File: config.mk
export PLATFORM = ihp-sg13g2
export DESIGN_NAME = display_layer_sched
export DESIGN_NICKNAME = d
export VERILOG_FILES = /design/src/rtl/display_pkg.sv /design/src/rtl/sync_delay.sv /design/src/rtl/display_layer_sched.sv
export SDC_FILE = /design/constraint.sdc
export NUM_CORES = 1
export LEC_CHECK = 0
export BUFFER_PORTS_ARGS = -buffer_cell sg13g2_buf_2
export CAP_MARGIN = 20
export CELL_PAD_IN_SITES_DETAIL_PLACEMENT = 1
export CELL_PAD_IN_SITES_GLOBAL_PLACEMENT = 1
export CORE_MARGIN = 35
export CORE_UTILIZATION = 42
export DETAILED_ROUTE_END_ITERATION = 10
export PLACE_DENSITY = 0.85
export RECOVER_POWER = 50
export SLEW_MARGIN = 0
export SYNTH_ARGS = -nofsm -noshare
export SYNTH_HDL_FRONTEND = slang
export SYNTH_HIERARCHICAL = 1
export SYNTH_SLANG_ARGS = --single-unit
File: constraint.sdc
create_clock -name clk -period 1.4 [get_ports clk]
set_input_delay 0.28 -clock clk [delete_from_list [all_inputs] [get_ports clk]]
set_output_delay 0.28 -clock clk [all_outputs]
set_load 0.03 [all_outputs]
File: src/rtl/display_pkg.sv
// Shared constants for the display path: layer indices, transparency key
// and the pixel slot-state encoding used by the ROM time-multiplexer.
package display_pkg;

  localparam int N_LAYERS    = 4;
  localparam int L_MOUSE     = 0;
  localparam int L_CARD      = 1;
  localparam int L_BUTTON    = 2;
  localparam int L_BG        = 3;
  localparam int SYNC_STAGES = 4;

  localparam logic [11:0] KEY_COLOR_DFLT = 12'h0F0;

  typedef enum logic [2:0] {
    S0   = 3'd0,
    S1   = 3'd1,
    S2   = 3'd2,
    S3   = 3'd3,
    IDLE = 3'd4
  } slot_e;

  // True when a fetched pixel is drawn rather than treated as see-through.
  function automatic logic is_opaque(input logic [11:0] px, input logic [11:0] key);
    return (px != key);
  endfunction

endpackage

File: src/rtl/sync_delay.sv
// N-stage shift register for a VGA sync line; idles high out of reset.
module sync_delay #(
  parameter int N = 4
) (
  input  logic clk,
  input  logic rst,
  input  logic d,
  output logic q
);

  logic [N-1:0] sh_r;

  // Shift the sync line one stage per clock.
  always_ff @(posedge clk or negedge rst) begin
    if (!rst) begin
      sh_r <= {N{1'b1}};
    end else begin
      sh_r <= {sh_r[N-2:0], d};
    end
  end

  assign q = sh_r[N-1];

endmodule

File: src/rtl/display_layer_sched.sv
// Shares the sprite ROM between four display layers (one read per clock,
// four clocks per pixel) and composites them by priority with colour keying.
module display_layer_sched
  import display_pkg::*;
#(
  parameter int          ADDR_W    = 17,
  parameter logic [11:0] KEY_COLOR = KEY_COLOR_DFLT
) (
  input  logic                       clk,
  input  logic                       rst,
  input  logic                       pix_stb,
  input  logic                       valid_in,
  input  logic                       hsync_in,
  input  logic                       vsync_in,
  input  logic [N_LAYERS-1:0]        layer_hit,
  input  logic [N_LAYERS*ADDR_W-1:0] layer_addr,
  output logic                       rom_en,
  output logic [ADDR_W-1:0]          rom_addr,
  input  logic [11:0]                rom_data,
  output logic                       hsync,
  output logic                       vsync,
  output logic [3:0]                 vgaRed,
  output logic [3:0]                 vgaGreen,
  output logic [3:0]                 vgaBlue,
  output logic                       sync_err
);

  slot_e                       slot_r, slot_s;
  logic [N_LAYERS-1:0]         hit_r, hit_s;
  logic [N_LAYERS*ADDR_W-1:0]  addr_r, addr_s;
  logic                        valid_r, valid_s;
  logic [11:0]                 px_r [N_LAYERS-1];
  logic [11:0]                 px_s [N_LAYERS-1];
  logic [N_LAYERS-2:0]         op_r, op_s;
  logic                        rom_en_r, rom_en_s;
  logic [ADDR_W-1:0]           rom_addr_r, rom_addr_s;
  logic [11:0]                 rgb_r, rgb_s;
  logic                        sync_err_r, sync_err_s;
  logic [1:0]                  idx_s;
  logic                        issue_s;

  // Next-state: capture last slot's data, compose after slot 3, restart on strobe, pick next issue.
  always_comb begin
    slot_s     = slot_r;
    hit_s      = hit_r;
    addr_s     = addr_r;
    valid_s    = valid_r;
    px_s       = px_r;
    op_s       = op_r;
    rgb_s      = rgb_r;
    sync_err_s = sync_err_r;
    rom_en_s   = 1'b0;
    rom_addr_s = rom_addr_r;
    idx_s      = 2'd0;
    issue_s    = 1'b0;

    case (slot_r)
      S0: begin
        px_s[L_MOUSE] = rom_data;
        op_s[L_MOUSE] = rom_en_r && is_opaque(rom_data, KEY_COLOR);
      end
      S1: begin
        px_s[L_CARD] = rom_data;
        op_s[L_CARD] = rom_en_r && is_opaque(rom_data, KEY_COLOR);
      end
      S2: begin
        px_s[L_BUTTON] = rom_data;
        op_s[L_BUTTON] = rom_en_r && is_opaque(rom_data, KEY_COLOR);
      end
      S3: begin
        // Background data is still on the bus here, so it is used directly.
        if (!valid_r) begin
          rgb_s = 12'h000;
        end else if (op_r[L_MOUSE]) begin
          rgb_s = px_r[L_MOUSE];
        end else if (op_r[L_CARD]) begin
          rgb_s = px_r[L_CARD];
        end else if (op_r[L_BUTTON]) begin
          rgb_s = px_r[L_BUTTON];
        end else if (rom_en_r) begin
          rgb_s = rom_data;
        end else begin
          rgb_s = rgb_r;
        end
      end
      default: begin
        rgb_s = rgb_r;
      end
    endcase

    if (pix_stb) begin
      if ((slot_r == S0) || (slot_r == S1) || (slot_r == S2)) begin
        sync_err_s = 1'b1;
      end else begin
        sync_err_s = sync_err_r;
      end
      slot_s       = S0;
      hit_s        = layer_hit;
      hit_s[L_BG]  = 1'b1;
      addr_s       = layer_addr;
      valid_s      = valid_in;
    end else begin
      case (slot_r)
        S0:      slot_s = S1;
        S1:      slot_s = S2;
        S2:      slot_s = S3;
        S3:      slot_s = IDLE;
        default: slot_s = IDLE;
      endcase
    end

    case (slot_s)
      S0:      idx_s = 2'd0;
      S1:      idx_s = 2'd1;
      S2:      idx_s = 2'd2;
      S3:      idx_s = 2'd3;
      default: idx_s = 2'd0;
    endcase

    issue_s = (slot_s != IDLE) && valid_s && hit_s[idx_s];
    if (issue_s) begin
      rom_en_s   = 1'b1;
      rom_addr_s = addr_s[int'(idx_s)*ADDR_W +: ADDR_W];
    end else begin
      rom_en_s   = 1'b0;
      rom_addr_s = rom_addr_r;
    end
  end

  // State and output registers.
  always_ff @(posedge clk or negedge rst) begin
    if (!rst) begin
      slot_r     <= IDLE;
      hit_r      <= {N_LAYERS{1'b0}};
      addr_r     <= {(N_LAYERS*ADDR_W){1'b0}};
      valid_r    <= 1'b0;
      px_r[0]    <= 12'h000;
      px_r[1]    <= 12'h000;
      px_r[2]    <= 12'h000;
      op_r       <= {(N_LAYERS-1){1'b0}};
      rom_en_r   <= 1'b0;
      rom_addr_r <= {ADDR_W{1'b0}};
      rgb_r      <= 12'h000;
      sync_err_r <= 1'b0;
    end else begin
      slot_r     <= slot_s;
      hit_r      <= hit_s;
      addr_r     <= addr_s;
      valid_r    <= valid_s;
      px_r       <= px_s;
      op_r       <= op_s;
      rom_en_r   <= rom_en_s;
      rom_addr_r <= rom_addr_s;
      rgb_r      <= rgb_s;
      sync_err_r <= sync_err_s;
    end
  end

  sync_delay #(.N(SYNC_STAGES)) u_hsync (
    .clk (clk),
    .rst (rst),
    .d   (hsync_in),
    .q   (hsync)
  );

  sync_delay #(.N(SYNC_STAGES)) u_vsync (
    .clk (clk),
    .rst (rst),
    .d   (vsync_in),
    .q   (vsync)
  );

  assign rom_en   = rom_en_r;
  assign rom_addr = rom_addr_r;
  assign vgaRed   = rgb_r[11:8];
  assign vgaGreen = rgb_r[7:4];
  assign vgaBlue  = rgb_r[3:0];
  assign sync_err = sync_err_r;

endmodule

==> flow_summary.ini, run 1 <==
[floorplan]
num_tap_cells = 0
dieArea_um2 = 58400
coreArea_um2 = 28500
die_width_um = 242
die_h_um = 242
fp-row-count = 44
ios = 123
initial_core_util = 0.434

[synthesis]
synth.ff_latch_count = 154
synth_area_leaders = dfrbpq_1 61%, mux2_1 19%, o21ai_1 3.0%
syn_inst = 543
synth_cell_types = 27
syn_area_um2 = 12400
syn_nets = 633
yosysSeqAreaShare = 0.610
yosysMostFrequentCell = dfrbpq_1
syn_area_per_cell_um2 = 22.8
yosysTopAreaCellShare = 0.610
yosysWarnings = 5
ys.flop_type = dfrbpq_1
yosysTopAreaCell = dfrbpq_1
netlist_top_cells_count = 154 x dfrbpq_1, 132 x mux2_1, 41 x o21ai_1

[hold_path]
holdPathStages = 3
holdPathEnd = hit_r[2]
hold_class = primary input to flip-flop
holdCritStartpoint = layer_hit[2]

[timing]
rsz0062_at_grt = false
fin_crit_ns = 1.36
fin_crit_sh = 0.971
fin_tns_setup_ns = 0
max_freq_ghz = 0.735
fin_ws_ns = 0.0403
hold_violations = 0
hold_ws_ns = 0.0848
drv_fanout = 1
setup_viol = 0
relSlewSlack = 0.883
worst-slew-pin-transition_ns = 0.293
maxSlewViolCount = 0
finClkSkew_ns = 0.0115

[worst_setup_path]
path_max_fanout = 8
r2r_start = slot_r[0]
cp.arrival_ns = 1.61
cp.required_ns = 1.65
reg2regPathDepth = 7
setup.worst_path.end_class = flip-flop
start_kind = primary input
crit_type = primary input to flip-flop
cp-startpoint = pix_stb
rr_endpoint = rom_addr[3]
reg2reg_slack_ns = 0.08

[route]
drcViolationCount = 0
routed_wl_um = 28900
dr.pass1.iters = 7
drt_iter0_markers = 173
via_per_inst = 6.35
drtAntennaViolNets = 0
num_vias = 4872
drt-wirelength-per-cell_um = 37.7

[place]
gp_congestion = 0.554
place_ws_ns = -0.0372
dp.cells = 708
portBuffers = 121
dp_hpwl_um = 22600

[power]
peakVddDrop_mv = 14.2
leakagePower_nw = 881
power.density_nw_per_um2 = 960

[cts]
cts_tree = done
cts-root-buf = buf_8
path_clk_slew_ns = 0.03
h-tree-depth = 5
clk_latency_ns = 0.38
cts.sinks = 154
clockBufferDepth = 3
cts_buffers = 49

[layout]
syn_to_final_growth_pct = 23.0
layoutNonFillerInstCount = 767
insertedDiodeCount = 0
fill_cells = 1747
drive_gt1_frac = 0.239
layout.nets = 853

[run]
cap_viol_max_count = 0

[grt]
grt_pass1_wl_um = 43300
grt_pass1_vias = 5507
gr-usage-all-layers = 0.0664
grt_start_max_net_pins = 17
grt_antenna_before_repair = 0
grt_remaining_overflow = 0

[status]
violations = max-fanout violations
status = complete, but fails checks
[what timing repair did]
action,CTS,global route
setup endpoints to repair,2,17
pin swaps,0,1
hold buffers,1,1
endpoints found under the hold margin,1,1
resized for setup,2,3
cloned,0,0
setup buffers,1,1
[kinds of logic (layout without fill, tap and decap cells)]
| group | Yosys count | count (layout) | synth area share |
|---|---|---|---|
| simple gates | 122 | 122 | 0.0873 |
| flops | 154 | 154 | 0.610 |
| buf+inv | 54 | 278 | 0.0440 |
| compound gates | 81 | 81 | 0.0654 |
| mux | 132 | 132 | 0.194 |
[registers in the layout (all words and copies together) (netlist names)]
signal,count
rom_en,1
px_r,36
rgb_r,12
slot_r,3
u_hsync/sh_r,4
u_vsync/sh_r,4
rom_addr,17
valid_r,1
sync_err,1
op_r,3
hit_r,4
addr_r,68
[final cells by class]
cell class / instances / area [um^2] / area share
sequential: 154 / 7550 / 0.496
timing repair buffer: 212 / 1790 / 0.118
clock inverter: 6 / 32.7 / 0.00215
multi-input combinational: 335 / 4280 / 0.281
clock buffer: 49 / 1500 / 0.0988
inverter: 11 / 65.3 / 0.00429
[metrics by stage]
stage	utilization	power, mW	cell area, um^2
after floorplan	-	8.82	12400
after global placement	0.480	9.62	13700
after detailed placement	0.480	9.75	13700
after CTS	0.535	14.7	15200
after global routing	0.534	15.1	15200
final	0.534	14.6	15200
[power by group]
group          total, mW  switching [mW]  internal [mW]
Sequential          7.41           0.340           7.07
Combinational       2.29            1.27           1.03
Clock               4.91            1.51           3.40
[placed cells by master (no fill, tap or decap), types with 20 or more instances in the layout]
master / n
a21oi_1: 20
buf_1: 81
dfrbpq_1: 153
nor3_1: 21
nand2_1: 23
buf_2: 129
o21ai_1: 41
mux2_1: 132
buf_8: 33
nor2_1: 22
nor2b_1: 24
[worst max path at each step]
| stage | to | slack, ns | cells after the start |
|---|---|---|---|
| after floorplan | rom_addr[10] | 0.07 | 10 |
| after global placement | rom_addr[12] | 0.03 | 6 |
| after detailed placement | rom_addr[15] | -0.04 | 7 |
| after CTS | rom_addr[3] | 0.003 | 7 |
| after global routing | rom_addr[3] | 0.0004 | 8 |
| final | rom_addr[3] | 0.04 | 8 |
[layer usage]
layer	wire length, um	GRT usage
Metal5	0	0
Metal2	16200	0.170
Metal3	12300	0.103
Metal4	369	0
[worst max-delay path, cell delays in order]
cell and delay, ns:
buf_1 0.12, buf_1 0.22, buf_1 0.25, buf_2 0.17
mux2_1 0.20, nor2_1 0.11, a221oi_1 0.12, mux2_1 0.15
No activity file was read; power rests on OpenSTA's default activity.
==> run 2, diff against run 1 <==
--- a/config.mk
+++ b/config.mk
@@ -17,5 +17,4 @@
 export SLEW_MARGIN = 0
 export SYNTH_ARGS = -nofsm -noshare
 export SYNTH_HDL_FRONTEND = slang
-export SYNTH_HIERARCHICAL = 1
 export SYNTH_SLANG_ARGS = --single-unit
==> run 2 against run 1 <==
  * Synthesized cell count down 3.9%
  * The flow still finishes with violations (max-fanout violations)
  * Final area is 0.64% higher
  * Largest power group unchanged
  * Sequential power barely moved
  * Clock-buffer cell count is the same
  * Critical endpoint is now rom_addr[0]
  * Largest cell class unchanged
  * Sequential share of layout area down 0.33 points
  * Setup slack improved by 0.032 ns
==> flow_summary.ini, run 2 <==
[timing]
finClkSkew_ns = 0.00646
setup_viol = 0
fin_crit_ns = 1.33
hold_violations = 0
drv_fanout = 1
worst-slew-pin-transition_ns = 0.259
fin_crit_sh = 0.948
maxSlewViolCount = 0
max_freq_ghz = 0.753
rsz0062_at_grt = true
relSlewSlack = 0.897

[worst_setup_path]
cp.required_ns = 1.65
crit_type = flip-flop to flip-flop
crit_chain = buf_2, nand2_1, and2_1, a22oi_1, nor2_1, buf_2, mux2_1
cpMostUsedCell = buf_2
cp_slowest_stage_delay_ns = 0.24
cp.arrival_ns = 1.58
setup.worst_path.end_class = flip-flop
path_max_fanout = 8
cp_slowest_cell = dfrbpq_1
start_kind = flip-flop

[synthesis]
yosysMostFrequentCell = mux2_1
synth_area_leaders = dfrbpq_1 61%, mux2_1 24%, o21ai_1 1.8%
ys.flop_type = dfrbpq_1
yosysSeqAreaShare = 0.608
syn_area_per_cell_um2 = 23.8
syn_inst = 522
yosysTopAreaCellShare = 0.608
synth_cell_types = 25
synth.ff_latch_count = 154
yosysWarnings = 1
yosysTopAreaCell = dfrbpq_1
syn_area_um2 = 12400
syn_nets = 612
netlist_top_cells_count = 164 x mux2_1, 154 x dfrbpq_1, 27 x nand2_1

[floorplan]
num_tap_cells = 0
fp-row-count = 44
coreArea_um2 = 28500
initial_core_util = 0.435
die_h_um = 242
ios = 123
dieArea_um2 = 58500
die_width_um = 242

[power]
p_sw_mw = 3.05
p_int_mw = 11.5
pwr-share-clk = 0.336
leakagePower_nw = 879
peakVddDrop_mv = 20.6
p_sw_frac = 0.209
p_seq_frac = 0.508
power.density_nw_per_um2 = 952
comb_power_share = 0.156
total_power_mw = 14.6

[route]
num_vias = 4733
routed_wl_um = 28100
dr.pass1.iters = 4
drtAntennaViolNets = 0
via_per_inst = 6.33
drcViolationCount = 0
drt-wirelength-per-cell_um = 37.5
drt_iter0_markers = 193

[place]
place_area_um2 = 13800
portBuffers = 121
gp_congestion = 0.555
dp_hpwl_um = 21800

[cts]
cts.sinks = 154
cts_buffers = 49
clk_latency_ns = 0.37
path_clk_slew_ns = 0.02
cts-root-buf = buf_8
h-tree-depth = 5
cts_setup_buffers = 0
cts_tree = done
clockBufferDepth = 3

[layout]
most-common-layout-cells = 164 x mux2_1, 154 x dfrbpq_1, 124 x buf_2
drive_gt1_frac = 0.242
final_area_um2 = 15300
regMostFlops = addr_r
insertedDiodeCount = 0
fill_cells = 1718
syn_to_final_growth_pct = 23.5
layout_commonest_cell = mux2_1
layout.nets = 834
largest_reg_flops = 68

[status]
status = complete, but fails checks
violations = max-fanout violations

[grt]
grt_remaining_overflow = 0
grt_pass1_wl_um = 41800
gr-usage-all-layers = 0.0643
grt_antenna_before_repair = 0
grt_start_max_net_pins = 17
grt_pass1_vias = 5335

[run]
cap_viol_max_count = 0

[hold_path]
hold_class = primary input to flip-flop
run 2: cell types whose count changed in the layout (fill, tap and decap cells not counted), sizes merged, moves of 5 or more:
| cell | before | now |
|---|---|---|
| mux2 | 132 | 164 |
| a221oi | 10 | 2 |
| or3 | 8 | 2 |
| a21oi | 20 | 15 |
| nor3 | 21 | 16 |
| nor2b | 25 | 14 |
| nand3 | 1 | 6 |
| o21ai | 41 | 24 |
run 2: worst paths after layout:
path	start	endpoint	slack (ns)	depth (start not counted)
hold reg to reg	u_vsync.sh_r[0]	u_vsync.sh_r[1]	0.19	0
setup / recovery	slot_r[1]	rom_addr[0]	0.07	7
setup reg to reg	slot_r[1]	rom_addr[0]	0.07	7
hold / removal	layer_addr[55]	addr_r[55]	0.10	2
max in group asynchronous	rst	addr_r[11]	0.49	4
min in group asynchronous	rst	addr_r[52]	0.40	2
run 2: cells by family (layout without fill, tap and decap cells):
family | after synthesis | count (layout) | synth area share
buffers and inverters | 49 | 275 | 0.0407
AOI/OAI and AO/OA | 52 | 52 | 0.0409
DFF | 154 | 154 | 0.608
muxes | 164 | 164 | 0.240
and+or+nand+nor | 103 | 103 | 0.0704
run 2: power groups by stage:
stage | Clock [mW] | Combinational, mW | Sequential, mW
final | 4.90 | 2.27 | 7.42
after global routing | 5.17 | 2.47 | 7.48
after CTS | 4.94 | 2.31 | 7.42
after detailed placement | 0 | 2.29 | 7.45
after global placement | 0 | 2.23 | 7.41
after floorplan | 0 | 1.12 | 7.71
run 2: cell type report:
type | count | area [um^2] | share of cell area
Clock inverter | 6 | 32.7 | 0.00213
Clock buffer | 49 | 1500 | 0.0982
Multi-Input combinational cell | 319 | 4370 | 0.285
Timing Repair Buffer | 208 | 1810 | 0.118
Sequential cell | 154 | 7540 | 0.492
Inverter | 12 | 65.3 | 0.00426
run 2: routing by layer:
| metal | vias to the layer above | global-route usage | part of all wire | routed length (um) |
|---|---|---|---|---|
| Metal1 | 2418 | - | - | - |
| Metal5 | - | 0 | 0.000071 | 2 |
| Metal2 | 2253 | 0.160 | 0.54 | 15100 |
| Metal3 | 60 | 0.102 | 0.44 | 12500 |
| Metal4 | 2 | 0.000514 | 0.016 | 447 |
run 2: per-stage QoR:
step	util	hold slack, ns	TNS, ns	setup slack [ns]	std cells
finish	0.538	0.101	0	0.0725	748
global route	0.538	0.0692	-0.230	-0.0241	748
CTS	0.537	0.0108	0	0.0162	746
detailed placement	0.483	0.186	-1.38	-0.108	691
global placement	0.483	0.185	0	0.0150	691
floorplan	-	0.184	0	0.148	522
run 2: timing repair:
action,4_1_cts,5_1_grt
setup endpoints to repair,0,12
hold buffers,0,2
endpoints found under the hold margin,0,2
gates resized for setup,0,2
run 2: critical path, delay by kind of cell, from the launching register on:
family / cells / cell delay (ns)
AO/OA/AOI/OAI: 1 / 0.08
buffers and inverters: 2 / 0.37
multiplexers: 1 / 0.19
flip-flops: 1 / 0.24
AND/OR/NAND/NOR: 3 / 0.33
==> run 3, diff against run 2 <==
--- a/config.mk
+++ b/config.mk
@@ -11,6 +11,7 @@
 export CELL_PAD_IN_SITES_GLOBAL_PLACEMENT = 1
 export CORE_MARGIN = 35
 export CORE_UTILIZATION = 42
+export CTS_BUF_LIST = sg13g2_buf_16
 export DETAILED_ROUTE_END_ITERATION = 10
 export PLACE_DENSITY = 0.85
 export RECOVER_POWER = 50
==> run 3 against run 2 <==
  * Clock-buffer cell count stayed put
  * Critical path type unchanged
  * Clock skew increased by 0.0043 ns
  * The run still ends with max-fanout violations unresolved
  * Via count rose by 2.7%
  * Non-clock buffer count did not move
  * Final area increased by 4.8%
  * Largest power group unchanged
==> flow_summary.ini, run 3 (synthesis gave the netlist of run 2 again) <==
[worst_setup_path]
crit_chain = buf_1, buf_1, mux2_1, mux2_1, mux2_1
path_max_fanout = 7
critPathTopFamily = multiplexers
crit_type = flip-flop to flip-flop
cp_slowest_cell = dfrbpq_1
setup.worst_path.end_class = flip-flop
cpMostUsedCell = mux2_1
cp_slowest_stage_delay_ns = 0.26
start_kind = flip-flop
cp.required_ns = 1.56
crit_buf_inv = 2
cp.arrival_ns = 1.47

[cts]
clockBufferDepth = 3
cts.sinks = 154
cts_hold_buffers = 0
h-tree-depth = 5
cts_buffers = 49
path_clk_slew_ns = 0.02
cts_tree = done
clk_latency_ns = 0.29
cts-root-buf = buf_16

[layout]
insertedDiodeCount = 0
largest_reg_flops = 68
most-common-layout-cells = 164 x mux2_1, 153 x dfrbpq_1, 123 x buf_2
regMostFlops = addr_r
final_area_um2 = 16100
layout_commonest_cell = mux2_1
fill_cells = 1647
layout.nets = 834
utilization = 0.563
drive_gt1_frac = 0.250
syn_to_final_growth_pct = 29.4
layoutNonFillerInstCount = 748

[grt]
grt_pass1_wl_um = 44200
grt_start_max_net_pins = 17
grt_remaining_overflow = 0
grt_pass1_vias = 5429
grt_antenna_before_repair = 0
gr-usage-all-layers = 0.0684

[floorplan]
initial_core_util = 0.435
fp-row-count = 44
die_width_um = 242
coreArea_um2 = 28500
ios = 123
num_tap_cells = 0
die_h_um = 242
dieArea_um2 = 58500

[timing]
worst-slew-pin-transition_ns = 0.249
finClkSkew_ns = 0.0108
max_freq_ghz = 0.764
hold_violations = 0
fin_crit_ns = 1.31
setup_viol = 0
maxSlewViolCount = 0
drv_fanout = 1
fin_crit_sh = 0.935
hold_ws_ns = 0.106
relSlewSlack = 0.901

[place]
portBuffers = 121
gp_congestion = 0.555
dp.cells = 691
place_area_um2 = 13800
dp_hpwl_um = 21800

[route]
num_vias = 4862
drt-wirelength-per-cell_um = 40.2
routed_wl_um = 30100
metal2_length_um = 16700
maxUsedRoutingLayer = Metal5
via_per_inst = 6.50
drcViolationCount = 0
wl_metal4_um = 609
route.metal3.wl_um = 12800
dr.pass1.iters = 4
drt_iter0_markers = 244
drtAntennaViolNets = 0

[power]
peakVddDrop_mv = 7.92
power.density_nw_per_um2 = 1040
leakagePower_nw = 858

[hold_path]
hold_class = primary input to flip-flop

[run]
cap_viol_max_count = 0

[status]
violations = max-fanout violations
status = complete, but fails checks
==> run 3: through the flow <==
step                setup slack [ns]  setup TNS (ns)  power, mW
finish                        0.0905               0       16.6
floorplan                      0.148               0       8.83
global placement              0.0150               0       9.63
detailed placement            -0.108           -1.38       9.74
CTS                        0.0000859               0       16.7
global route                 -0.0121         -0.0121       17.2
==> run 3: metal layers <==
metal,vias to the layer above,global-route usage
Metal3,93,0.105
Metal5,-,0
Metal1,2410,-
Metal4,4,0.00162
Metal2,2355,0.174
==> run 3: worst paths after layout <==
kind                                 startpoint              end  slack, ns  depth (start not counted)
worst max-delay path                  slot_r[1]      rom_addr[2]       0.09                          5
worst min-delay path                   hsync_in  u_hsync.sh_r[0]       0.11                          2
worst max register to register        slot_r[1]      rom_addr[2]       0.09                          5
worst min register to register  u_vsync.sh_r[0]  u_vsync.sh_r[1]       0.19                          0
max in group asynchronous                   rst       addr_r[11]       0.36                          4
min in group asynchronous                   rst       addr_r[52]       0.51                          2
==> run 3: timing repair <==
action | 4_1_cts | 5_1_grt
setup buffers | 2 | 0
pin swaps | 0 | 0
setup endpoints to repair | 12 | 17
resized for setup | 1 | 8
gates cloned | 0 | 0
==> run 3: worst register-to-register path, stage by stage (launching register included) <==
cell	delay (ns)
dfrbpq_1	0.26
buf_1	0.19
buf_1	0.25
mux2_1	0.23
mux2_1	0.14
mux2_1	0.12
==> run 3: layout make-up <==
class,count,area (um^2),area share
multi-input combinational,319,4380,0.273
clock buffer,49,2220,0.138
timing repair buffer,208,1810,0.113
inverter,12,65.3,0.00407
clock inverter,6,32.7,0.00203
sequential,154,7550,0.470
==> run 3: report_power, final <==
| part | internal, mW | switching [mW] |
|---|---|---|
| Sequential | 7.09 | 0.346 |
| Combinational | 1.06 | 1.24 |
| Clock | 5.08 | 1.83 |
| Total | 13.2 | 3.42 |
